Note: the PDK is modified. The flow below ran on ASAP7 with modified .lib files, in which the cells' delays, pin capacitances and power were randomly rescaled. The results are therefore not those of the original ASAP7. The other PDK files (.lef, .gds, wire RC) are unchanged.

==> src/rtl/lsu.sv <==
// RV32I load/store unit: one data-memory transaction per request, store lane
// steering, load byte/halfword extraction and sign/zero extension.
module lsu #(
  parameter int ADDR_WIDTH = 32
) (
  input  logic                  clk_i,
  input  logic                  rst_ni,
  input  logic                  req_valid_i,
  output logic                  req_ready_o,
  input  logic                  req_is_store_i,
  input  logic [2:0]            req_funct3_i,
  input  logic [ADDR_WIDTH-1:0] req_addr_i,
  input  logic [31:0]           req_wdata_i,
  input  logic [4:0]            req_rd_i,
  output logic                  mem_valid_o,
  input  logic                  mem_ready_i,
  output logic [ADDR_WIDTH-1:0] mem_addr_o,
  output logic                  mem_we_o,
  output logic [3:0]            mem_be_o,
  output logic [31:0]           mem_wdata_o,
  input  logic                  mem_rvalid_i,
  input  logic [31:0]           mem_rdata_i,
  output logic                  resp_valid_o,
  output logic [31:0]           resp_rdata_o,
  output logic [4:0]            resp_rd_o,
  output logic                  resp_is_load_o,
  output logic                  resp_fault_o
);

  typedef enum logic [1:0] {
    IDLE   = 2'd0,
    REQ    = 2'd1,
    WAIT_R = 2'd2,
    RESP   = 2'd3
  } state_e;

  localparam logic [2:0] F3_B  = 3'b000;
  localparam logic [2:0] F3_H  = 3'b001;
  localparam logic [2:0] F3_BU = 3'b100;
  localparam logic [2:0] F3_HU = 3'b101;

  state_e      state;
  logic [2:0]  funct3_q;
  logic [1:0]  off_q;
  logic [4:0]  rd_q;
  logic        is_store_q;

  logic        req_fault;
  logic [3:0]  req_be;
  logic [31:0] req_wdata_lanes;
  logic [7:0]  load_byte;
  logic [15:0] load_half;
  logic [31:0] load_data;

  // Illegal funct3 or misalignment is decided in IDLE so a faulting request
  // never reaches the memory bus.
  always_comb begin
    // NOTE: every combinational output gets a default first so no path can
    // leave it unassigned and infer a latch.
    req_fault = 1'b0;
    if (req_is_store_i) begin
      req_fault = req_funct3_i[2] | (&req_funct3_i[1:0]);
    end else begin
      req_fault = (req_funct3_i == 3'b011) | (&req_funct3_i[2:1]);
    end
    case (req_funct3_i[1:0])
      2'b01:   if (req_addr_i[0])           req_fault = 1'b1;
      2'b10:   if (req_addr_i[1:0] != 2'b00) req_fault = 1'b1;
      default: ;
    endcase
  end

  // Store lane steering; loads always read the whole word.
  always_comb begin
    req_be          = 4'b1111;
    req_wdata_lanes = req_wdata_i;
    if (req_is_store_i) begin
      case (req_funct3_i[1:0])
        2'b00: begin
          req_be          = 4'b0001 << req_addr_i[1:0];
          req_wdata_lanes = {4{req_wdata_i[7:0]}};
        end
        2'b01: begin
          req_be          = req_addr_i[1] ? 4'b1100 : 4'b0011;
          req_wdata_lanes = {2{req_wdata_i[15:0]}};
        end
        default: ;
      endcase
    end
  end

  // Load extraction uses the byte offset latched at accept time.
  always_comb begin
    load_byte = mem_rdata_i[{off_q, 3'b000} +: 8];
    load_half = mem_rdata_i[{off_q[1], 4'b0000} +: 16];
    case (funct3_q)
      F3_B:    load_data = {{24{load_byte[7]}}, load_byte};
      F3_H:    load_data = {{16{load_half[15]}}, load_half};
      F3_BU:   load_data = {24'd0, load_byte};
      F3_HU:   load_data = {16'd0, load_half};
      default: load_data = mem_rdata_i;
    endcase
  end

  // All outputs are registered; the asynchronous reset clears mem_valid_o
  // the moment rst_ni falls, abandoning any access in flight.
  always_ff @(posedge clk_i or negedge rst_ni) begin
    if (!rst_ni) begin
      state          <= IDLE;
      funct3_q       <= 3'd0;
      off_q          <= 2'd0;
      rd_q           <= 5'd0;
      is_store_q     <= 1'b0;
      req_ready_o    <= 1'b1;
      mem_valid_o    <= 1'b0;
      mem_addr_o     <= '0;
      mem_we_o       <= 1'b0;
      mem_be_o       <= 4'd0;
      mem_wdata_o    <= 32'd0;
      resp_valid_o   <= 1'b0;
      resp_rdata_o   <= 32'd0;
      resp_rd_o      <= 5'd0;
      resp_is_load_o <= 1'b0;
      resp_fault_o   <= 1'b0;
    end else begin
      // NOTE: sequential state uses non-blocking assignments so every
      // register samples pre-edge values regardless of statement order.
      case (state)
        IDLE: begin
          if (req_valid_i) begin
            funct3_q    <= req_funct3_i;
            off_q       <= req_addr_i[1:0];
            rd_q        <= req_rd_i;
            is_store_q  <= req_is_store_i;
            req_ready_o <= 1'b0;
            if (req_fault) begin
              state          <= RESP;
              resp_valid_o   <= 1'b1;
              resp_fault_o   <= 1'b1;
              resp_rdata_o   <= 32'd0;
              resp_rd_o      <= req_rd_i;
              resp_is_load_o <= ~req_is_store_i;
            end else begin
              state       <= REQ;
              mem_valid_o <= 1'b1;
              mem_addr_o  <= {req_addr_i[ADDR_WIDTH-1:2], 2'b00};
              mem_we_o    <= req_is_store_i;
              mem_be_o    <= req_be;
              mem_wdata_o <= req_is_store_i ? req_wdata_lanes : 32'd0;
            end
          end
        end

        REQ: begin
          if (mem_ready_i) begin
            mem_valid_o <= 1'b0;
            mem_addr_o  <= '0;
            mem_we_o    <= 1'b0;
            mem_be_o    <= 4'd0;
            mem_wdata_o <= 32'd0;
            if (is_store_q) begin
              state          <= RESP;
              resp_valid_o   <= 1'b1;
              resp_rdata_o   <= 32'd0;
              resp_rd_o      <= rd_q;
              resp_is_load_o <= 1'b0;
              resp_fault_o   <= 1'b0;
            end else begin
              state <= WAIT_R;
            end
          end
        end

        WAIT_R: begin
          if (mem_rvalid_i) begin
            state          <= RESP;
            resp_valid_o   <= 1'b1;
            resp_rdata_o   <= load_data;
            resp_rd_o      <= rd_q;
            resp_is_load_o <= 1'b1;
            resp_fault_o   <= 1'b0;
          end
        end

        RESP: begin
          state          <= IDLE;
          req_ready_o    <= 1'b1;
          resp_valid_o   <= 1'b0;
          resp_rdata_o   <= 32'd0;
          resp_rd_o      <= 5'd0;
          resp_is_load_o <= 1'b0;
          resp_fault_o   <= 1'b0;
        end

        default: state <= IDLE;
      endcase
    end
  end

endmodule

==> config.mk <==
export PLATFORM = asap7
export DESIGN_NAME = lsu
export DESIGN_NICKNAME = d
export VERILOG_FILES = /design/src/rtl/lsu.sv
export SDC_FILE = /design/constraint.sdc
export NUM_CORES = 1
export LEC_CHECK = 0
export ABC_AREA = 0
export BC_NLDM_LIB_FILES = /design/modified/asap7sc7p5t_AO_RVT_FF_nldm_211120.lib /design/modified/asap7sc7p5t_INVBUF_RVT_FF_nldm_220122.lib /design/modified/asap7sc7p5t_OA_RVT_FF_nldm_211120.lib /design/modified/asap7sc7p5t_SIMPLE_RVT_FF_nldm_211120.lib /design/modified/asap7sc7p5t_SEQ_RVT_FF_nldm_220123.lib
export CAP_MARGIN = 15
export CORE_ASPECT_RATIO = 0.9
export CORE_UTILIZATION = 55
export CORNER = BC
export CTS_CLUSTER_DIAMETER = 8
export DETAILED_ROUTE_END_ITERATION = 8
export DONT_BUFFER_PORTS = 1
export PLACE_DENSITY_LB_ADDON = 0.15
export SYNTH_ARGS = -nofsm -noshare
export SYNTH_HDL_FRONTEND = slang
export SYNTH_SLANG_ARGS = --single-unit
==> constraint.sdc <==
# times in ps, capacitances in fF
create_clock -name clk_i -period 540 [get_ports clk_i]
set_clock_uncertainty 15 [all_clocks]
set_input_delay 81 -clock clk_i [delete_from_list [all_inputs] [get_ports clk_i]]
set_output_delay 81 -clock clk_i [all_outputs]
set_load 1 [all_outputs]
==> asap7_excerpts/config.mk <==
# Some lines of asap7/config.mk
# The design's config.mk overrides what is set with ?=.
export DONT_USE_CELLS          = *x1p*_ASAP7* *xp*_ASAP7*
export DONT_USE_CELLS          += SDF* ICG*
export MIN_ROUTING_LAYER       ?= M2
export MIN_CLK_ROUTING_LAYER   ?= M4
export MAX_ROUTING_LAYER       ?= M7
==> asap7_excerpts/tech.lef <==
# Some lines of asap7/lef/asap7_tech_1x_201209.lef
LAYER M1
  TYPE ROUTING ;
  DIRECTION VERTICAL ;
  PITCH 0.036 ;
  WIDTH 0.018 ;
END M1
LAYER M2
  TYPE ROUTING ;
  DIRECTION HORIZONTAL ;
  WIDTH 0.018 ;
  PITCH 0.045 0.036 ;
END M2
LAYER M3
  TYPE ROUTING ;
  DIRECTION VERTICAL ;
  PITCH 0.036 ;
  WIDTH 0.018 ;
END M3
LAYER M4
  TYPE ROUTING ;
  DIRECTION HORIZONTAL ;
  PITCH 0.048 ;
  WIDTH 0.024 ;
END M4
LAYER M5
  TYPE ROUTING ;
  DIRECTION VERTICAL ;
  PITCH 0.048 ;
  WIDTH 0.024 ;
END M5
LAYER M6
  TYPE ROUTING ;
  DIRECTION HORIZONTAL ;
  PITCH 0.064 ;
  WIDTH 0.032 ;
END M6
LAYER M7
  TYPE ROUTING ;
  DIRECTION VERTICAL ;
  PITCH 0.064 ;
  WIDTH 0.032 ;
  TYPE ROUTING ;
  DIRECTION VERTICAL ;
END M7
# Some lines of asap7/lef/asap7sc7p5t_28_R_1x_220121a.lef
SITE asap7sc7p5t
  CLASS CORE ;
  SIZE 0.054 BY 0.270 ;
END asap7sc7p5t
==> asap7_excerpts/setRC.tcl <==
# Some lines of asap7/setRC.tcl
# kohm/um and fF/um, for estimates until the routed wires are extracted.
set_layer_rc -layer M2 -resistance 4.62311E-02 -capacitance 1.84542E-01
set_layer_rc -layer M3 -resistance 3.63251E-02 -capacitance 1.53955E-01
set_layer_rc -layer M4 -resistance 2.03083E-02 -capacitance 1.89434E-01
set_layer_rc -layer M5 -resistance 1.93005E-02 -capacitance 1.71593E-01
set_layer_rc -layer M6 -resistance 1.18619E-02 -capacitance 1.76146E-01
set_layer_rc -layer M7 -resistance 1.25311E-02 -capacitance 1.47030E-01
set_wire_rc -signal -resistance 3.23151E-02 -capacitance 1.73323E-01
set_wire_rc -clock -resistance 5.13971E-02 -capacitance 1.44549E-01
==> asap7_excerpts/modified/cells.lib <==
/* modified .lib: these are not the original PDK's values */
/* Excerpt of the modified library that the flow read. Cells: for some kinds of gate, the type with
   the most instances after synthesis (run 1). It also covers part of the worst setup path after
   layout (run 1). Delay tables are given for some arcs of that path, cut to the rows and columns
   near its slews and loads. Of an arc's conditions, only those that set its delay on the path are
   kept. Further tables are examples, with their first few index points only. All files have the
   units and conditions of the first. Other cells, attributes and tables are omitted. */
/* /design/modified/asap7sc7p5t_AO_RVT_FF_nldm_211120.lib (modified) */
library (asap7sc7p5t_AO_RVT_FF_nldm_211120) {
  delay_model : table_lookup;
  capacitive_load_unit (1,ff);
  leakage_power_unit : "1pW";
  time_unit : "1ps";
  voltage_unit : "1V";
  input_threshold_pct_fall : 50;
  input_threshold_pct_rise : 50;
  nom_voltage : 0.77;
  output_threshold_pct_fall : 50;
  output_threshold_pct_rise : 50;
  slew_lower_threshold_pct_fall : 10;
  slew_lower_threshold_pct_rise : 10;
  slew_upper_threshold_pct_fall : 90;
  slew_upper_threshold_pct_rise : 90;
  lu_table_template (delay_template_7x7_x1) {
    variable_1 : input_net_transition;
    variable_2 : total_output_net_capacitance;
  }
  power_lut_template (power_template_7x7_x1) {
    variable_1 : input_transition_time;
    variable_2 : total_output_net_capacitance;
  }
  cell (AO21x1_ASAP7_75t_R) {
    area : 0.08748;
    leakage_power () {
      value : 42.6479;
    }
    pin (Y) {
      direction : output;
      function : "(A1 * A2) + (B)";
      max_capacitance : 46.08;
      internal_power () {
        related_pin : "B";
        when : "(!A1 * !A2)";
        rise_power (power_template_7x7_x1) {
          index_1 ("5, 10");
          index_2 ("0.72, 1.44");
          values ( \
            "0.201792, 0.211285", \
            "0.192103, 0.199914" \
          );
        }
      }
    }
    pin (A1) {
      direction : input;
      capacitance : 0.694409;
      rise_capacitance : 0.694409;
      fall_capacitance : 0.684989;
    }
    pin (A2) {
      direction : input;
      capacitance : 0.710274;
      rise_capacitance : 0.710274;
      fall_capacitance : 0.710081;
    }
    pin (B) {
      direction : input;
      capacitance : 0.710599;
      rise_capacitance : 0.702036;
      fall_capacitance : 0.710599;
    }
  }
  cell (AOI211x1_ASAP7_75t_R) {
    area : 0.17496;
    pin (Y) {
      direction : output;
      function : "(!A1 * !B * !C) + (!A2 * !B * !C)";
      max_capacitance : 46.08;
      timing () {
        related_pin : "C";
        timing_sense : negative_unate;
        timing_type : combinational;
        when : "(!A1 * A2 * !B)";
        cell_fall (delay_template_7x7_x1) {
          index_1 ("20, 40, 80, 160");
          index_2 ("5.76, 11.52, 23.04");
          values ( \
            "16.1433, 25.5866, 44.4376", \
            "20.4597, 30.0934, 48.981", \
            "26.7246, 38.8151, 58.2962", \
            "34.8658, 50.8704, 75.6441" \
          );
        }
      }
    }
    pin (A1) {
      direction : input;
      capacitance : 1.02566;
      rise_capacitance : 1.01595;
      fall_capacitance : 1.02566;
    }
    pin (A2) {
      direction : input;
      capacitance : 1.11664;
      rise_capacitance : 1.09893;
      fall_capacitance : 1.11664;
    }
    pin (B) {
      direction : input;
      capacitance : 1.09208;
      rise_capacitance : 1.07381;
      fall_capacitance : 1.09208;
    }
    pin (C) {
      direction : input;
      capacitance : 1.18684;
      rise_capacitance : 1.18684;
      fall_capacitance : 1.18499;
    }
  }
}
/* /design/modified/asap7sc7p5t_INVBUF_RVT_FF_nldm_220122.lib (modified) */
library (asap7sc7p5t_INVBUF_RVT_FF_nldm_211120) {
  lu_table_template (delay_template_7x7_x1) {
    variable_1 : input_net_transition;
    variable_2 : total_output_net_capacitance;
  }
  power_lut_template (power_template_7x7_x1) {
    variable_1 : input_transition_time;
    variable_2 : total_output_net_capacitance;
  }
  cell (BUFx2_ASAP7_75t_R) {
    area : 0.0729;
    leakage_power () {
      value : 84.3692;
    }
    pin (Y) {
      direction : output;
      function : "A";
      max_capacitance : 92.16;
    }
    pin (A) {
      direction : input;
      capacitance : 0.582812;
      rise_capacitance : 0.582812;
      fall_capacitance : 0.582473;
    }
  }
  cell (BUFx3_ASAP7_75t_R) {
    area : 0.08748;
    pin (Y) {
      direction : output;
      function : "A";
      max_capacitance : 92.16;
      timing () {
        related_pin : "A";
        timing_sense : positive_unate;
        timing_type : combinational;
        cell_rise (delay_template_7x7_x1) {
          index_1 ("10, 20");
          index_2 ("11.52, 23.04");
          values ( \
            "19.2961, 27.9346", \
            "21.5531, 30.1946" \
          );
        }
      }
    }
    pin (A) {
      direction : input;
      capacitance : 0.700448;
      rise_capacitance : 0.7003;
      fall_capacitance : 0.700448;
    }
  }
  cell (INVx1_ASAP7_75t_R) {
    area : 0.04374;
    leakage_power () {
      value : 21.2005;
    }
    pin (Y) {
      direction : output;
      function : "!A";
      max_capacitance : 46.08;
      internal_power () {
        related_pin : "A";
        rise_power (power_template_7x7_x1) {
          index_1 ("5, 10, 20");
          index_2 ("0.72, 1.44, 2.88");
          values ( \
            "0.227926, 0.234743, 0.240336", \
            "0.219454, 0.223557, 0.227709", \
            "0.222413, 0.224017, 0.225354" \
          );
        }
      }
    }
    pin (A) {
      direction : input;
      capacitance : 0.868319;
      rise_capacitance : 0.868271;
      fall_capacitance : 0.868319;
    }
  }
  cell (INVx3_ASAP7_75t_R) {
    area : 0.0729;
    pin (Y) {
      direction : output;
      function : "!A";
      max_capacitance : 92.16;
      timing () {
        related_pin : "A";
        timing_sense : negative_unate;
        timing_type : combinational;
        cell_rise (delay_template_7x7_x1) {
          index_1 ("20, 40, 80, 160");
          index_2 ("5.76, 11.52, 23.04");
          values ( \
            "16.9324, 24.0994, 37.3773", \
            "22.6768, 32.0896, 46.5232", \
            "30.5033, 42.8165, 62.1061", \
            "41.3884, 58.3749, 83.7011" \
          );
        }
      }
    }
    pin (A) {
      direction : input;
      capacitance : 2.4885;
      rise_capacitance : 2.48751;
      fall_capacitance : 2.4885;
    }
  }
}
/* /design/modified/asap7sc7p5t_OA_RVT_FF_nldm_211120.lib (modified) */
library (asap7sc7p5t_OA_RVT_FF_nldm_211120) {
  lu_table_template (delay_template_7x7_x1) {
    variable_1 : input_net_transition;
    variable_2 : total_output_net_capacitance;
  }
  cell (OA21x2_ASAP7_75t_R) {
    area : 0.10206;
    leakage_power () {
      value : 62.7483;
    }
    pin (Y) {
      direction : output;
      function : "(A1 * B) + (A2 * B)";
      max_capacitance : 92.16;
      timing () {
        related_pin : "A2";
        timing_sense : positive_unate;
        timing_type : combinational;
        cell_rise (delay_template_7x7_x1) {
          index_1 ("40, 80, 160, 320");
          index_2 ("1.44, 2.88");
          values ( \
            "19.3608, 21.5436", \
            "23.5107, 25.7295", \
            "28.6637, 31.0789", \
            "34.8571, 37.5649" \
          );
        }
      }
    }
    pin (A1) {
      direction : input;
      capacitance : 0.630724;
      rise_capacitance : 0.622322;
      fall_capacitance : 0.630724;
    }
    pin (A2) {
      direction : input;
      capacitance : 0.66146;
      rise_capacitance : 0.66146;
      fall_capacitance : 0.661389;
    }
    pin (B) {
      direction : input;
      capacitance : 0.649047;
      rise_capacitance : 0.649047;
      fall_capacitance : 0.641837;
    }
  }
}
/* /design/modified/asap7sc7p5t_SIMPLE_RVT_FF_nldm_211120.lib (modified) */
library (asap7sc7p5t_SIMPLE_RVT_FF_nldm_250407) {
  lu_table_template (delay_template_7x7) {
    variable_1 : input_net_transition;
    variable_2 : total_output_net_capacitance;
  }
  cell (AND2x2_ASAP7_75t_R) {
    area : 0.08748;
    cell_leakage_power : 80.4228;
    leakage_power () {
      value : 80.4228;
    }
    pin (Y) {
      direction : output;
      function : "(A * B)";
      max_capacitance : 92.16;
    }
    pin (A) {
      direction : input;
      capacitance : 0.542906;
      rise_capacitance : 0.542906;
      fall_capacitance : 0.532067;
    }
    pin (B) {
      direction : input;
      capacitance : 0.553931;
      rise_capacitance : 0.553093;
      fall_capacitance : 0.553931;
    }
  }
  cell (AND3x1_ASAP7_75t_R) {
    area : 0.08748;
    pin (Y) {
      direction : output;
      function : "(A * B * C)";
      max_capacitance : 46.08;
      timing () {
        related_pin : "B";
        timing_sense : positive_unate;
        timing_type : combinational;
        cell_rise (delay_template_7x7) {
          index_1 ("20, 40");
          index_2 ("0.72, 1.44");
          values ( \
            "25.8447, 29.2917", \
            "29.4089, 32.949" \
          );
        }
      }
    }
    pin (A) {
      direction : input;
      capacitance : 0.627189;
      rise_capacitance : 0.626325;
      fall_capacitance : 0.627189;
    }
    pin (B) {
      direction : input;
      capacitance : 0.587949;
      rise_capacitance : 0.587949;
      fall_capacitance : 0.577225;
    }
    pin (C) {
      direction : input;
      capacitance : 0.6196;
      rise_capacitance : 0.6196;
      fall_capacitance : 0.608139;
    }
  }
  cell (NAND2x1_ASAP7_75t_R) {
    area : 0.08748;
    cell_leakage_power : 62.7996;
    leakage_power () {
      value : 62.7996;
    }
    pin (Y) {
      direction : output;
      function : "(!A) + (!B)";
      max_capacitance : 46.08;
      timing () {
        related_pin : "A";
        timing_sense : negative_unate;
        timing_type : combinational;
        cell_rise (delay_template_7x7) {
          index_1 ("5, 10, 20");
          index_2 ("0.72, 1.44");
          values ( \
            "8.14269, 10.2451", \
            "9.86368, 11.9786", \
            "12.909, 15.4254" \
          );
        }
      }
    }
    pin (A) {
      direction : input;
      capacitance : 1.33794;
      rise_capacitance : 1.33794;
      fall_capacitance : 1.29618;
    }
    pin (B) {
      direction : input;
      capacitance : 1.33988;
      rise_capacitance : 1.33789;
      fall_capacitance : 1.33988;
    }
  }
  cell (NOR2x1_ASAP7_75t_R) {
    area : 0.08748;
    cell_leakage_power : 47.2491;
    leakage_power () {
      value : 47.2491;
    }
    pin (Y) {
      direction : output;
      function : "(!A * !B)";
      max_capacitance : 46.08;
      timing () {
        related_pin : "A";
        timing_sense : negative_unate;
        timing_type : combinational;
        cell_rise (delay_template_7x7) {
          index_1 ("5, 10, 20");
          index_2 ("0.72, 1.44, 2.88");
          values ( \
            "5.01103, 6.40619, 9.13493", \
            "5.91112, 7.35081, 10.0932", \
            "7.07073, 8.78723, 11.8345" \
          );
        }
      }
    }
    pin (A) {
      direction : input;
      capacitance : 1.26375;
      rise_capacitance : 1.22119;
      fall_capacitance : 1.26375;
    }
    pin (B) {
      direction : input;
      capacitance : 1.28086;
      rise_capacitance : 1.28086;
      fall_capacitance : 1.27859;
    }
  }
  cell (OR2x2_ASAP7_75t_R) {
    area : 0.08748;
    cell_leakage_power : 54.4675;
    leakage_power () {
      value : 54.4675;
    }
    pin (Y) {
      direction : output;
      function : "(A) + (B)";
      max_capacitance : 92.16;
      timing () {
        related_pin : "A";
        timing_sense : positive_unate;
        timing_type : combinational;
        cell_rise (delay_template_7x7) {
          index_1 ("5, 10, 20");
          index_2 ("1.44, 2.88, 5.76");
          values ( \
            "10.4271, 12.1465, 15.1775", \
            "11.5664, 13.2813, 16.318", \
            "13.7137, 15.4286, 18.4572" \
          );
        }
      }
    }
    pin (A) {
      direction : input;
      capacitance : 0.700425;
      rise_capacitance : 0.685043;
      fall_capacitance : 0.700425;
    }
    pin (B) {
      direction : input;
      capacitance : 0.697891;
      rise_capacitance : 0.697891;
      fall_capacitance : 0.697195;
    }
  }
  cell (TIEHIx1_ASAP7_75t_R) {
    area : 0.04374;
    cell_leakage_power : 0.475665;
    leakage_power () {
      value : 0.475665;
    }
    pin (H) {
      direction : output;
      function : "1";
    }
  }
  cell (XOR2x2_ASAP7_75t_R) {
    area : 0.16038;
    cell_leakage_power : 100.941;
    leakage_power () {
      value : 100.941;
    }
    pin (Y) {
      direction : output;
      function : "(A * !B) + (!A * B)";
      max_capacitance : 92.16;
      timing () {
        related_pin : "A";
        timing_sense : non_unate;
        timing_type : combinational;
        cell_rise (delay_template_7x7) {
          index_1 ("5, 10");
          index_2 ("1.44, 2.88");
          values ( \
            "27.9304, 31.0563", \
            "29.7045, 32.8354" \
          );
        }
      }
    }
    pin (A) {
      direction : input;
      capacitance : 1.20495;
      rise_capacitance : 1.11165;
      fall_capacitance : 1.20495;
    }
    pin (B) {
      direction : input;
      capacitance : 1.30891;
      rise_capacitance : 1.30891;
      fall_capacitance : 1.30099;
    }
  }
}
/* /design/modified/asap7sc7p5t_SEQ_RVT_FF_nldm_220123.lib (modified) */
library (asap7sc7p5t_SEQ_RVT_FF_nldm_220123) {
  lu_table_template (delay_template_7x7) {
    variable_1 : input_net_transition;
    variable_2 : total_output_net_capacitance;
  }
  power_lut_template (passive_power_template_7x1) {
    variable_1 : input_transition_time;
  }
  cell (DFFASRHQNx1_ASAP7_75t_R) {
    area : 0.37908;
    leakage_power () {
      value : 131.563;
    }
    pin (QN) {
      direction : output;
      function : "IQN";
      max_capacitance : 46.08;
      timing () {
        related_pin : "CLK";
        timing_sense : non_unate;
        timing_type : rising_edge;
        cell_fall (delay_template_7x7) {
          index_1 ("5, 10, 20");
          index_2 ("11.52, 23.04");
          values ( \
            "52.5058, 72.7506", \
            "53.6259, 73.8534", \
            "55.6716, 75.8952" \
          );
        }
      }
    }
    pin (CLK) {
      direction : input;
      capacitance : 0.533341;
      rise_capacitance : 0.533341;
      fall_capacitance : 0.533135;
      internal_power () {
        when : "(!D * !RESETN * !SETN * !QN)";
        rise_power (passive_power_template_7x1) {
          index_1 ("5, 10");
          values ( \
            "0.48168, 0.47471" \
          );
        }
      }
    }
    pin (D) {
      direction : input;
      capacitance : 0.660835;
      rise_capacitance : 0.660835;
      fall_capacitance : 0.657742;
    }
    pin (RESETN) {
      direction : input;
      capacitance : 0.851084;
      rise_capacitance : 0.851084;
      fall_capacitance : 0.848321;
    }
    pin (SETN) {
      direction : input;
      capacitance : 1.23433;
      rise_capacitance : 1.23184;
      fall_capacitance : 1.23433;
    }
    ff (IQN,IQNN) {
      clear : "!SETN";
      clocked_on : "CLK";
      next_state : "!D";
      preset : "!RESETN";
    }
  }
}
Results with the modified .lib:
---- Word level (Yosys, flattened, before mapping) ----
Cells that the tools add are included.
W data, S select, Z words.
cells by class
  eq/ne operators ......................... 15
  mux-type cells .......................... 61
  bitwise logic cells ..................... 3
  reductions and logical operators ........ 13
  shift-type cells ........................ 3
operators by type and width
  operator               count
  $mux W32               11
  $pmux W32 S4           2
  $pmux W32 S2           3
  $shiftx A32 B6 Y16     1
  $shiftx A32 B6 Y8      1
  $mux W5                5
  $mux W1                20
  $mux W4                5
  $pmux W5 S4            1
  $pmux W4 S2            2
  $ne A2 B2 Y1 const B   6
  $pmux W1 S4            3
  $mux W2                4
  $pmux W1 S2            4
  $pmux W2 S4            1
  $reduce_and A2 Y1      4
  $eq A2 B2 Y1 const B   3
  $eq A3 B3 Y1 const B   2
  $reduce_bool A2 Y1     3
  $reduce_and A5 Y1      1
  $eq A2 B1 Y1 const B   2
  $logic_not A2 Y1       2
  $reduce_and A4 Y1      1
  $shl A1 B2 Y4 const A  1
  6 further kinds        7
word-level totals
  output and inout port bits .............. 111
  word-level logic and storage cells ...... 111
  bits in registers ....................... 124
  input port bits ......................... 110

---- Depth between registers and ports, before layout ----
Gate-level depths: netlist (run 1).
  depth in word-level cells ............... 8
  mapped depth ............................ 7
  mapped depth without buffers ............ 5

---- Least setup slack after synthesis (run 1) ----
OpenSTA, ideal clock, no wires.
  path type ............................... input port to flip-flop
  start point ............................. input req_addr_i[1]
  end point ............................... register resp_rdata_o[5]
  arrival time ............................ 205.0 ps
  required time ........................... 514.4 ps
  buffers on the path ..................... 2
  setup slack ............................. 309.4 ps
  setup time .............................. 10.6 ps
  cell stages on the path ................. 7
  cell sequence ........................... BUFx3 > OR4x1 > AND2x2 > AOI211x1 > BUFx2 > AO221x1 > OA21x2
between the ends
  cells in the longest elaborated chain, start to end .. 5
RTL lines
  what                         line  RTL
  from (decl)                  12    input logic [ADDR_WIDTH-1:0] req_addr_i,
  $reduce_bool A2 Y1           68    2'b10: if (req_addr_i[1:0] != 2'b00) req_fault = 1'b1;
  $mux W1                      68
  $pmux W1 S2                  66    case (req_funct3_i[1:0])
  $ne A2 B2 Y1 (no line)       -
  $reduce_and A5 Y1 (no line)  -
  to (signal assigned)         178   resp_rdata_o <= load_data;
  to (decl)                    24    output logic [31:0] resp_rdata_o,
Every way passes these cells.
A chain may end at the register's enable or synchronous reset.

---- Final worst setup path (run 1) ----
  start point ............................. register state[1]
  end point ............................... register resp_rdata_o[4]
between the ends
  cells in the longest elaborated chain, start to end .. 3
  elaborated cells between the ends (all ways) .. 11
  those cells by class .................... eq/ne: 8; mux: 1; reduce/logical: 2
RTL lines
  what                                  line  RTL
  from (decl)                           42    state_e state;
  from (signal assigned)                109   state <= IDLE;
  from (signal assigned)                137   state <= RESP;
  from (signal assigned)                144   state <= REQ;
  $eq A2 B1 Y1 (tied with other cells)  128   case (state)
  $ne A2 B2 Y1 (no line)                -
  $reduce_and A5 Y1 (no line)           -
Several ways; a longest one is shown, not always the timed one.

---- Use of the excerpt's cells after synthesis (run 1) ----
cells by type
  library cell     count  area of all instances (um^2)
  DFFASRHQNx1      122    46.248
  INVx1            120    5.249
  AO21x1           91     7.961
  BUFx2            54     3.937
  AND2x2           42     3.674
  OA21x2           36     3.674
  NOR2x1           15     1.312
  OR2x2            9      0.787
  AOI211x1         4      0.700
  NAND2x1          4      0.350
  BUFx3            3      0.262
  AND3x1           2      0.175
  XOR2x2           1      0.160
  INVx3            1      0.073
  TIEHIx1          1      0.044
  other types (9)  135    16.752
  all cells        640    91.358

---- Worst setup path after layout (run 1), arc by arc ----
Loads are pin plus wire capacitance. Wire resistance can move a delay away from a plain table lookup.
launch
  path type ............................... flip-flop to flip-flop
  launch clock arrival .................... 49.9 ps
arcs
  library cell  timing arc  edge in and out  input wire delay (ps)  input transition (ps)  output load (fF)  arc delay (ps)  arrival at the output (ps)
  DFFASRHQNx1   CLK to QN   rise to fall     0.0                    9.2                    16.01             60.4            110.3
  INVx3         A to Y      fall to rise     1.3                    68.5                   6.42              29.4            140.9
  AND3x1        B to Y      rise to rise     0.5                    37.0                   0.71              28.8            170.3
  BUFx3         A to Y      rise to rise     0.0                    13.1                   22.06             22.9            193.2
  AOI211x1      C to Y      rise to fall     1.4                    44.6                   20.33             43.6            238.2
  INVx2         A to Y      fall to rise     4.3                    142.5                  9.84              61.3            303.8
  OA21x2        A2 to Y     rise to rise     1.2                    83.1                   0.88              22.8            327.8
at the end point
  arrival time ............................ 327.9 ps
  required time ........................... 564.3 ps
  setup slack ............................. 236.4 ps

Results with the modified .lib:
==> PnR_summary.wiki, run 1 <==
{| class="wikitable"
! Metric !! Value
|-
| Status || finished clean
|-
| Effective utilization at floorplan || 0.5674
|-
| Proportion of power drawn by combinational gates || 0.411
|-
| Count of vias placed by the detailed router || between 6000 and 7000
|-
| Drt total wl || 2.115 mm
|-
| Total half-perimeter wirelength after legalization and detailed placement || 1.532 mm
|-
| Number of maximum-capacitance violations || 0
|-
| Worst skew pair latency || 52 ps
|-
| Critical path required time || 564 ps
|-
| Count leader, synth || DFFASRHQNx1_ASAP7_75t_R
|-
| Fraction of post-synthesis cell area in the top cell type by area || 0.5062
|-
| Syn Area/Cell || ~0.14 um2
|-
| Count of H-tree levels built during CTS || 4
|-
| Min-delay worst type || in2async
|-
| Share of cells above drive strength 1 || 0.1765
|-
| Clock tree sinks || 122
|-
| Clock Path Buffers || 2
|-
| Overall power of the completed layout || between 2000 and 2500 uW
|-
| Hold Fails Final Rpt || 0
|-
| Share of the core filled with cells || 0.6298
|-
| Maximum number of pins on one net before global-route repair || 123
|-
| Kind of capture point of the worst setup path || flop
|-
| Pwr Density || 20330 nW/um2
|-
| Max Fclk || ~3300 MHz
|-
| Final max-slew violation count || 0
|-
| Remaining global-route overflow || 0
|-
| Most used flip-flop cell after synthesis || DFFASRHQNx1_ASAP7_75t_R
|-
| P_leak || approximately 0.029 uW
|-
| Biggest fanout along the worst timing path || 26
|-
| Cts repair resizes || 0
|-
| Setup_tns || 0 ps
|-
| Cell taking the most area after synthesis || DFFASRHQNx1_ASAP7_75t_R
|-
| First-pass DRT Iterations || 4
|-
| Root buffer selected by CTS || BUFx4_ASAP7_75t_R
|-
| Internal portion of total power || 1424 uW
|-
| Clock slew at reported path FFs || 10 ps
|-
| Number of nets still failing antenna checks after routing || 0
|-
| Hold-fix buffer count after cts || 0
|-
| Die Y-Extent || between 10 and 15 um
|-
| Chip width || about 16 um
|-
| Final nets || 840
|-
| Diodes inserted || 0
|-
| Final weighted congestion of routability-driven global placement || 0.6160
|-
| Via count of the first global-routing pass || 5871
|-
| Worst setup slack before clock tree synthesis || 228.1 ps
|-
| Floorplan die area || 221.7 um2
|-
| Smallest hold slack || 2.363 ps
|-
| Switching part of the total power || 0.3092
|-
| Worst IR drop on VDD || 4444 uV
|-
| Unique masters post-synth || 24
|-
| Launching element of the worst setup path || state[1]
|-
| Total of warnings raised by yosys || 1
|-
| Setup repair after global routing missed its margin || no
|-
| Synthesized netlist cell count || 640
|-
| Detailed-route wire length per cell || roughly 2.5 um
|-
| Post-CTS Setup Repair Bufs || 0
|-
| Global-route wire length before repair || 3.138 mm
|-
| Switching power summed over all nets || 637.3 uW
|-
| Clock network fraction of total power || 0.200
|-
| Fraction of the yosys area taken by sequential cells || 0.5062
|-
| Post-layout worst setup margin || 236.4 ps
|-
| Core Region || 161.0 um2
|-
| Kind of launch point of the worst setup path || flop
|-
| Worst reg2reg path startpoint || state[1]
|-
| TritonCTS Buffers || 17
|-
| Least-Margin Pin Slew || about 260 ps
|-
| Syn-to-layout area delta || 11.00%
|-
| Slew margin rel. || 0.1859
|-
| Total DRC errors in the routed layout || 0
|-
| Rows || 44
|-
| Kind of critical path || reg2reg
|-
| DRC marker count from the first detailed-route iteration || 264
|-
| Clock tree from TritonCTS || built
|-
| Count of state elements after synthesis || 122
|-
| Final critical-path required period || 303.6 ps
|-
| FFs w/ async S/R, synth || 1.000
|-
| Synth cell count leaders || DFFASRHQNx1_ASAP7_75t_R, INVx1_ASAP7_75t_R, AO21x1_ASAP7_75t_R
|-
| Most area-consuming cells after synthesis || DFFASRHQNx1_ASAP7_75t_R, AO32x1_ASAP7_75t_R, AO21x1_ASAP7_75t_R
|-
| IO Pins || between 200 and 250
|-
| Mean number of vias per cell || 8.206
|-
| Synthesized cell area || 91.36 um2
|-
| Buffers on Ports || 0
|-
| CP Data Arrival Time || 328 ps
|-
| Sequential group share of total power || 0.390
|-
| Period utilisation layout || 0.5623
|-
| Global-route usage over all layers || 0.1134
|-
| Count of final setup violators || 0
|}
cells in the final DEF, fill, tap and decap left out, drive strengths merged, types with 2 or more instances in the layout:
master | netlist | routed
INV | 122 | 133
DFFASRHQN | 122 | 122
TIEHI | 1 | 122
AO21 | 91 | 91
AO32 | 87 | 87
AND2 | 42 | 42
AO221 | 37 | 37
OA21 | 36 | 36
BUF | 57 | 26
NOR2 | 15 | 15
OR2 | 9 | 9
NAND2 | 4 | 4
AOI211 | 4 | 4
OA211 | 3 | 3
AOI22 | 2 | 2
AOI21 | 2 | 2
TIELO | 1 | 2
AND3 | 2 | 2
registers in the layout, indices dropped and copies added (netlist names):
| name | cells |
|---|---|
| state | 2 |
| resp_is_load_o | 1 |
| mem_we_o | 1 |
| funct3_q | 3 |
| rd_q | 5 |
| mem_addr_o | 30 |
| mem_valid_o | 1 |
| is_store_q | 1 |
| mem_be_o | 4 |
| mem_wdata_o | 32 |
| req_ready_o | 1 |
| resp_valid_o | 1 |
| off_q | 2 |
| resp_fault_o | 1 |
| resp_rdata_o | 32 |
| resp_rd_o | 5 |
per-stage QoR:
step,instances,instance area (um2)
finish,830,101.4
global route,830,101.4
CTS,830,101.4
detailed placement,799,95.83
global placement,798,95.51
floorplan,762,96.69
metal layers:
metal	vias to the layer above	track usage	routed length (um)
M7	-	0	0
M6	0	0	0
M5	0	0.06034	211
M4	168	0.07220	401
M3	726	0.1843	830
M2	3587	0.2536	671
M1	2330	-	-
cell families (layout without fill, tap and decap cells):
group / Yosys count / after routing / share of synthesized area
simple gates: 73 / 73 / 0.07006
xor+xnor: 1 / 1 / 0.001756
buf+inv: 179 / 159 / 0.1049
flops: 122 / 122 / 0.5062
compound gates: 263 / 263 / 0.3162
other cells: 2 / 124 / 0.0009575
worst max-delay path, cell delays in order (launching register included):
cell,delay (ps)
DFFASRHQNx1_ASAP7_75t_R,60
INVx3_ASAP7_75t_R,29
AND3x1_ASAP7_75t_R,29
BUFx3_ASAP7_75t_R,23
AOI211x1_ASAP7_75t_R,44
INVx2_ASAP7_75t_R,61
OA21x2_ASAP7_75t_R,23
area by class of cell:
| cell class | count | area [um2] |
|---|---|---|
| fill | 869 | 59.62 |
| sequential | 122 | 46.25 |
| multi-input combinational | 337 | 35.46 |
| tie | 124 | 5.424 |
| inverter | 122 | 5.380 |
| clock buffer | 20 | 4.680 |
| tap | 88 | 2.566 |
| clock inverter | 11 | 0.8894 |
| timing repair buffer | 6 | 0.7582 |
power groups by stage:
stage	Sequential (uW)	Clock (uW)	Combinational (uW)
floorplan	779	0	821
global placement	811	0	829
detailed placement	812	0	844
CTS	804	414	845
global route	810	426	880
finish	803	412	846
worst paths after layout:
path	endpoint	slack, ps	depth (start not counted)
max in group asynchronous	mem_wdata_o[14]	425	0
min	resp_rdata_o[5]	2	0
min in group clk_i	mem_addr_o[22]	15	1
min reg2reg	req_ready_o	16	1
max reg2reg	resp_rdata_o[4]	236	6
max	resp_rdata_o[4]	236	6
Note: power is estimated with default switching activity, not from simulation.
==> inputs of run 2 (changes only) <==
- clock period: 540 -> 320 ps (I/O delays scaled with it)
Results with the modified .lib:
==> run 2 against run 1 <==
Register-to-register slack lost 200 ps. Cell area rose by 9.8%. First-iteration DRC count rose by 59%. Critical path type unchanged. Largest power group unchanged. Combinational power increased by 91%. Final cell count up 18%. Critical endpoint is now resp_rd_o[1]. Utilization grew 6.2 points.
==> PnR_summary.wiki, run 2 (synthesis gave the netlist of run 1 again) <==
{| class="wikitable"
! Metric !! Value
|-
| Status || finished clean (unchanged)
|-
| First-pass DRT Iterations || 5 (was 4)
|-
| Least-Margin Pin Slew || 187.6 ps (was 260.5 ps)
|-
| Internal portion of total power || 2405 uW (was 1424 uW)
|-
| Setup_tns || 0 ps (unchanged)
|-
| Biggest cell delay along the critical path || 67 ps (was 61 ps)
|-
| Final nets || 988 (was 840)
|-
| Worst reg2reg path startpoint || state[0] (was state[1])
|-
| Total half-perimeter wirelength after legalization and detailed placement || 1.550 mm (was 1.532 mm)
|-
| Kind of capture point of the worst setup path || flop (unchanged)
|-
| Share of cells above drive strength 1 || 0.3143 (was 0.1765)
|-
| Maximum number of pins on one net before global-route repair || 123 (unchanged)
|-
| Global-route usage over all layers || 0.1288 (was 0.1134)
|-
| Critical path required time || 344 ps (was 564 ps)
|-
| Drt total wl || 2.395 mm (was 2.115 mm)
|-
| Pwr Density || 32050 nW/um2 (was 20330 nW/um2)
|-
| Period utilisation layout || 0.8748 (was 0.5623)
|-
| Hold Fails Final Rpt || 0 (unchanged)
|-
| Share of the core filled with cells || 0.6915 (was 0.6298)
|-
| Most used cells in the layout excluding fill and tap cells || BUFx2_ASAP7_75t_R, DFFASRHQNx1_ASAP7_75t_R, TIEHIx1_ASAP7_75t_R (was DFFASRHQNx1_ASAP7_75t_R, TIEHIx1_ASAP7_75t_R, INVx1_ASAP7_75t_R)
|-
| Min-Delay Startpoint || req_addr_i[15]
|-
| Clock Path Buffers || 2 (unchanged)
|-
| Final critical-path required period || 279.9 ps (was 303.6 ps)
|-
| Grt M4 use || 0.07114 (was 0.07220)
|-
| Buffers on Ports || 0 (unchanged)
|-
| Root buffer selected by CTS || BUFx4_ASAP7_75t_R (unchanged)
|-
| Min-delay worst type || in2reg (was in2async)
|-
| Fill count || 795 (was 869)
|-
| Launching element of the worst setup path || state[0] (was state[1])
|-
| Mean number of vias per cell || 7.860 (was 8.206)
|-
| Final max-slew violation count || 0 (unchanged)
|-
| IO Pins || 221 (unchanged)
|-
| Syn-to-layout area delta || 21.88% (was 11.00%)
|-
| Commonest non-fill, non-tap cell in the layout || BUFx2_ASAP7_75t_R
|-
| Non-Filler Cell Area, Final || 111.3 um2 (was 101.4 um2)
|-
| Post-CTS Setup Repair Bufs || 0 (unchanged)
|-
| Diodes inserted || 0 (unchanged)
|-
| DRC marker count from the first detailed-route iteration || 419 (was 264)
|-
| Core Region || 161.0 um2 (unchanged)
|-
| Count of H-tree levels built during CTS || 4 (unchanged)
|-
| Most Used Layer, Global Route || M2 (unchanged)
|-
| Kind of critical path || reg2reg (unchanged)
|-
| RR Endpoint || resp_rd_o[1] (was resp_rdata_o[4])
|-
| Effective utilization at floorplan || 0.5674 (unchanged)
|-
| CP Cell Sequence || AND3x2 -> AOI211x1 -> INVx2 -> OA21x2 (was INVx3 -> AND3x1 -> BUFx3 -> AOI211x1 -> INVx2 -> OA21x2)
|-
| Setup repair after global routing missed its margin || no (unchanged)
|-
| Switching part of the total power || 0.3262 (was 0.3092)
|-
| M3 track demand over resource in global routing || 0.2352 (was 0.1843)
|-
| Proportion of power drawn by combinational gates || 0.454 (was 0.411)
|-
| Floorplan die area || 221.7 um2 (unchanged)
|-
| Clock tree from TritonCTS || built (unchanged)
|-
| Worst skew pair latency || 50 ps (was 52 ps)
|-
| Biggest fanout along the worst timing path || 14 (was 26)
|-
| Critical-path top delay cell || AND3x2_ASAP7_75t_R (was INVx2_ASAP7_75t_R)
|-
| Via count of the first global-routing pass || 6841 (was 5871)
|-
| Clock network fraction of total power || 0.170 (was 0.200)
|-
| Kind of launch point of the worst setup path || flop (unchanged)
|-
| Min-Delay Path Depth || 3
|-
| Detailed-route wire length per cell || 2.446 um (was 2.548 um)
|-
| Flop2flop setup slack || 40 ps (was 236 ps)
|-
| Global routing usage on M2 || 0.2795 (was 0.2536)
|-
| Worst Setup EP || resp_rd_o[1] (was resp_rdata_o[4])
|-
| TritonCTS Buffers || 17 (unchanged)
|-
| Number of cells after detailed placement || 804 (was 799)
|-
| Post-Layout Cell Count || 979 (was 830)
|-
| Rows || 44 (unchanged)
|-
| Worst IR drop on VDD || 8398 uV (was 4444 uV)
|-
| Final weighted congestion of routability-driven global placement || 0.6152 (was 0.6160)
|-
| Sequential group share of total power || 0.376 (was 0.390)
|-
| Total DRC errors in the routed layout || 0 (unchanged)
|-
| Clock tree sinks || 122 (unchanged)
|-
| Chip width || 15.59 um (unchanged)
|-
| Global-route wire length before repair || 3.573 mm (was 3.138 mm)
|-
| Remaining global-route overflow || 0 (unchanged)
|-
| Number of nets still failing antenna checks after routing || 0 (unchanged)
|-
| Depth of the worst register-to-register path || 4 (was 6)
|-
| Die Y-Extent || 14.23 um (unchanged)
|-
| Slew margin rel. || 0.4136 (was 0.1859)
|-
| Largest registers in the final layout || mem_wdata_o x32, resp_rdata_o x32, mem_addr_o x30 (unchanged)
|-
| Count of vias placed by the detailed router || 7695 (was 6811)
|-
| Post-placement cell area || 96.16 um2 (was 95.83 um2)
|-
| Count of final setup violators || 0 (unchanged)
|-
| Max Fclk || 3572 MHz (was 3294 MHz)
|-
| Switching power summed over all nets || 1164 uW (was 637.3 uW)
|-
| Clock slew at reported path FFs || 11 ps (was 10 ps)
|-
| Number of maximum-capacitance violations || 0 (unchanged)
|-
| P_leak || 0.03433 uW (was 0.02900 uW)
|-
| CP Data Arrival Time || 304 ps (was 328 ps)
|}
-- run 2: cell types whose count changed in the layout (fill, tap and decap cells not counted), sizes merged --
cell / delta
INV: +4
BUF: +145
-- run 2: power by group through the flow --
stage / combinational (uW) / sequential [uW] / clock [uW]
3_3_place_gp: 1420 / 1350 / 0
6_report: 1620 / 1340 / 607
4_1_cts: 1600 / 1340 / 611
3_5_place_dp: 1440 / 1360 / 0
5_1_grt: 1680 / 1360 / 631
2_1_floorplan: 1390 / 1310 / 0
-- run 2: worst min path at each step --
stage | end | slack (ps)
3_5_place_dp | resp_valid_o | 14
6_report | mem_addr_o[15] | 2
4_1_cts | mem_addr_o[14] | 0.1
5_1_grt | mem_addr_o[30] | 0.07
3_3_place_gp | resp_valid_o | 15
2_1_floorplan | resp_valid_o | 13
-- run 2: stage by stage --
stage / setup WS (ps) / hold WS, ps / power, uW
finish: 40.07 / 2.146 / 3569
global route: 29.55 / 0.07362 / 3665
floorplan: 122.4 / 13.20 / 2700
detailed placement: 45.85 / 14.36 / 2799
CTS: 43.15 / 0.1425 / 3551
global placement: 51.24 / 14.98 / 2775
-- run 2: timing repair --
action | 4_1_cts | 5_1_grt
setup endpoints to repair | 0 | 0
hold buffers | 133 | 10
endpoints found under the hold margin | 237 | 25
-- run 2: critical path, delay by kind of cell, from the launching register on --
kind	cells	cell delay, ps
DFF	1	56
buffers and inverters	1	51
AOI/OAI and AO/OA	2	76
and+or+nand+nor	1	67
-- run 2: metal layers --
layer | wire, um | up-vias | part of all wire
M4 | 479 | 170 | 0.20
M2 | 674 | 3964 | 0.28
M5 | 191 | 0 | 0.080
M6 | 0 | 0 | 0
M3 | 1049 | 934 | 0.44
M7 | 0 | - | 0
M1 | - | 2627 | -
-- run 2: final cells by class --
class / count / area (um2) / area share
flip-flops and latches: 122 / 46.25 / 0.4153
multi-input cells: 337 / 35.46 / 0.3185
repair buffers: 154 / 11.61 / 0.1042
tie cells: 124 / 5.424 / 0.04871
inverters: 122 / 5.380 / 0.04832
clock buffers: 17 / 3.368 / 0.03025
well taps: 88 / 2.566 / 0.02305
clock inverters: 15 / 1.298 / 0.01165
==> inputs of run 3 (changes only) <==
- PLACE_DENSITY_LB_ADDON: 0.15 -> 0.3
Results with the modified .lib:
==> run 3 against run 2 <==
The run now ends with negative hold slack unresolved. Critical endpoint is now mem_be_o[2]. Wire length up 7.0%. Clock power up 8.1%. Global-route usage is 0.30 points higher. Largest power group unchanged. Via count rose by 1.2%. Count of clock-buffer cells in the layout is 2 higher. Cell area up 1.2%.
==> PnR_summary.wiki, run 3 (synthesis gave the netlist of run 1 again) <==
{| class="wikitable"
! Metric !! Value
|-
| IO Pins || 221 (unchanged)
|-
| Launching element of the worst setup path || state[1] (was state[0])
|-
| Max Fclk || 3661 MHz (was 3572 MHz)
|-
| Floorplan die area || 221.7 um2 (unchanged)
|-
| TritonCTS Buffers || 17 (unchanged)
|-
| First-pass DRT Iterations || 6 (was 5)
|-
| CP Data Arrival Time || 298 ps (was 304 ps)
|-
| Rows || 44 (unchanged)
|-
| Final critical-path required period || 273.2 ps (was 279.9 ps)
|-
| Core Region || 161.0 um2 (unchanged)
|-
| Largest registers in the final layout || mem_wdata_o x32, resp_rdata_o x32, mem_addr_o x30 (unchanged)
|-
| Mean number of vias per cell || 7.841 (was 7.860)
|-
| Count of final setup violators || 0 (unchanged)
|-
| Status || complete, but fails checks (was finished clean)
|-
| Min-delay worst type || in2async (was in2reg)
|-
| Chip width || 15.59 um (unchanged)
|-
| Number of maximum-capacitance violations || 0 (unchanged)
|-
| Kind of critical path || reg2reg (unchanged)
|-
| Total half-perimeter wirelength after legalization and detailed placement || 1.586 mm (was 1.550 mm)
|-
| Remaining global-route overflow || 0 (unchanged)
|-
| Number of nets still failing antenna checks after routing || 0 (unchanged)
|-
| Clock slew at reported path FFs || 11 ps (about the same)
|-
| Count of H-tree levels built during CTS || 4 (unchanged)
|-
| Hold Fails Final Rpt || 1 (was 0)
|-
| Root buffer selected by CTS || BUFx4_ASAP7_75t_R (unchanged)
|-
| Syn-to-layout area delta || 23.35% (was 21.88%)
|-
| Failing checks || negative hold slack
|-
| Via count of the first global-routing pass || 6860 (was 6841)
|-
| Slew margin rel. || 0.2258 (was 0.4136)
|-
| Maximum number of pins on one net before global-route repair || 123 (unchanged)
|-
| Diodes inserted || 0 (unchanged)
|-
| Critical path required time || 345 ps (was 344 ps)
|-
| Period utilisation layout || 0.8537 (was 0.8748)
|-
| Drt total wl || 2.562 mm (was 2.395 mm)
|-
| Count of vias placed by the detailed router || 7786 (was 7695)
|-
| P_leak || 0.03527 uW (was 0.03433 uW)
|-
| Most used cells in the layout excluding fill and tap cells || BUFx2_ASAP7_75t_R, DFFASRHQNx1_ASAP7_75t_R, TIEHIx1_ASAP7_75t_R (unchanged)
|-
| Commonest non-fill, non-tap cell in the layout || BUFx2_ASAP7_75t_R (unchanged)
|-
| Least-Margin Pin Slew || 247.7 ps (was 187.6 ps)
|-
| DRC marker count from the first detailed-route iteration || 313 (was 419)
|-
| Clock tree sinks || 122 (unchanged)
|-
| Share of cells above drive strength 1 || 0.3249 (was 0.3143)
|-
| Die Y-Extent || 14.23 um (unchanged)
|-
| Worst skew pair latency || 51 ps (was 50 ps)
|-
| Buffers on Ports || 0 (unchanged)
|-
| Biggest fanout along the worst timing path || 37 (was 14)
|-
| Effective utilization at floorplan || 0.5674 (unchanged)
|-
| Global-route wire length before repair || 3.638 mm (was 3.573 mm)
|-
| Worst reg2reg path startpoint || state[1] (was state[0])
|-
| Total DRC errors in the routed layout || 0 (unchanged)
|-
| Clock tree from TritonCTS || built (unchanged)
|-
| Worst IR drop on VDD || 9569 uV (was 8398 uV)
|-
| Setup repair after global routing missed its margin || no (unchanged)
|-
| Pwr Density || 32190 nW/um2 (was 32050 nW/um2)
|-
| Detailed-routing wirelength on M2 || 708 um (was 674 um)
|-
| Setup_tns || 0 ps (unchanged)
|-
| Detailed-route wire length per cell || 2.580 um (was 2.446 um)
|-
| Global-route usage over all layers || 0.1318 (was 0.1288)
|-
| Smallest hold slack || -0.3110 ps (was 2.146 ps)
|-
| Final nets || 1002 (was 988)
|-
| Kind of capture point of the worst setup path || flop (unchanged)
|-
| Kind of launch point of the worst setup path || flop (unchanged)
|-
| Final max-slew violation count || 0 (unchanged)
|-
| Clock Path Buffers || 2 (unchanged)
|-
| M4 layer wire length in the routed design || 484 um (was 479 um)
|-
| Wire length on M3 || 1.172 mm (was 1.049 mm)
|-
| Final weighted congestion of routability-driven global placement || 0.6044 (was 0.6152)
|}
==> run 3: final timing paths <==
kind                             endpoint  slack, ps  depth (start not counted)
min reg2reg                  resp_valid_o         17                          1
min in group clk_i          mem_addr_o[8]          2                          3
max reg2reg                   mem_be_o[2]         47                          4
min                        mem_addr_o[12]       -0.3                          2
max                           mem_be_o[2]         47                          4
max in group asynchronous     req_ready_o        183                          2
==> run 3: per-stage QoR <==
step           power (uW)  instances    util  worst slack, ps  area (um2)
6_report             3627        993  0.6998            46.82       112.7
5_1_grt              3709        993  0.6998            42.31       112.7
4_1_cts              3588        966  0.6876            52.69       110.7
3_5_place_dp         2791        801  0.5952            54.99       95.83
3_3_place_gp         2760        801  0.5952            58.24       95.83
2_1_floorplan        2700        762       -            122.4       96.69
==> run 3: timing repair <==
| item | in CTS | in global routing |
|---|---|---|
| setup buffers | 0 | 0 |
| hold endpoints to repair | 237 | 34 |
| hold buffers | 133 | 27 |
==> run 3: power breakdown <==
part           switching [uW]  internal, uW  leakage [uW]
Clock                     301           355       0.00421
Combinational             724           885        0.0220
Sequential                160          1200       0.00910
Total                    1190          2440        0.0353
==> run 3: routing by layer <==
metal | part of all wire | vias to the layer above | track usage
M1 | - | 2655 | -
M2 | 0.28 | 4004 | 0.2770
M3 | 0.46 | 937 | 0.2496
M4 | 0.19 | 188 | 0.06972
M5 | 0.077 | 2 | 0.05712
M6 | 0 | 0 | 0
M7 | 0 | - | 0
==> run 3: worst max-delay path, stage by stage (launching register included) <==
cell	delay, ps
DFFASRHQNx1_ASAP7_75t_R	62
AND3x2_ASAP7_75t_R	67
AND2x2_ASAP7_75t_R	76
OA21x2_ASAP7_75t_R	23
AO21x1_ASAP7_75t_R	8
==> run 3: cell type report <==
cell class / instances / area, um2
repair buffers: 168 / 12.52
clock inverters: 13 / 1.166
flip-flops and latches: 122 / 46.25
clock buffers: 19 / 3.922
inverters: 122 / 5.380
well taps: 88 / 2.566
multi-input cells: 337 / 35.46
fillers: 789 / 48.33
tie cells: 124 / 5.424
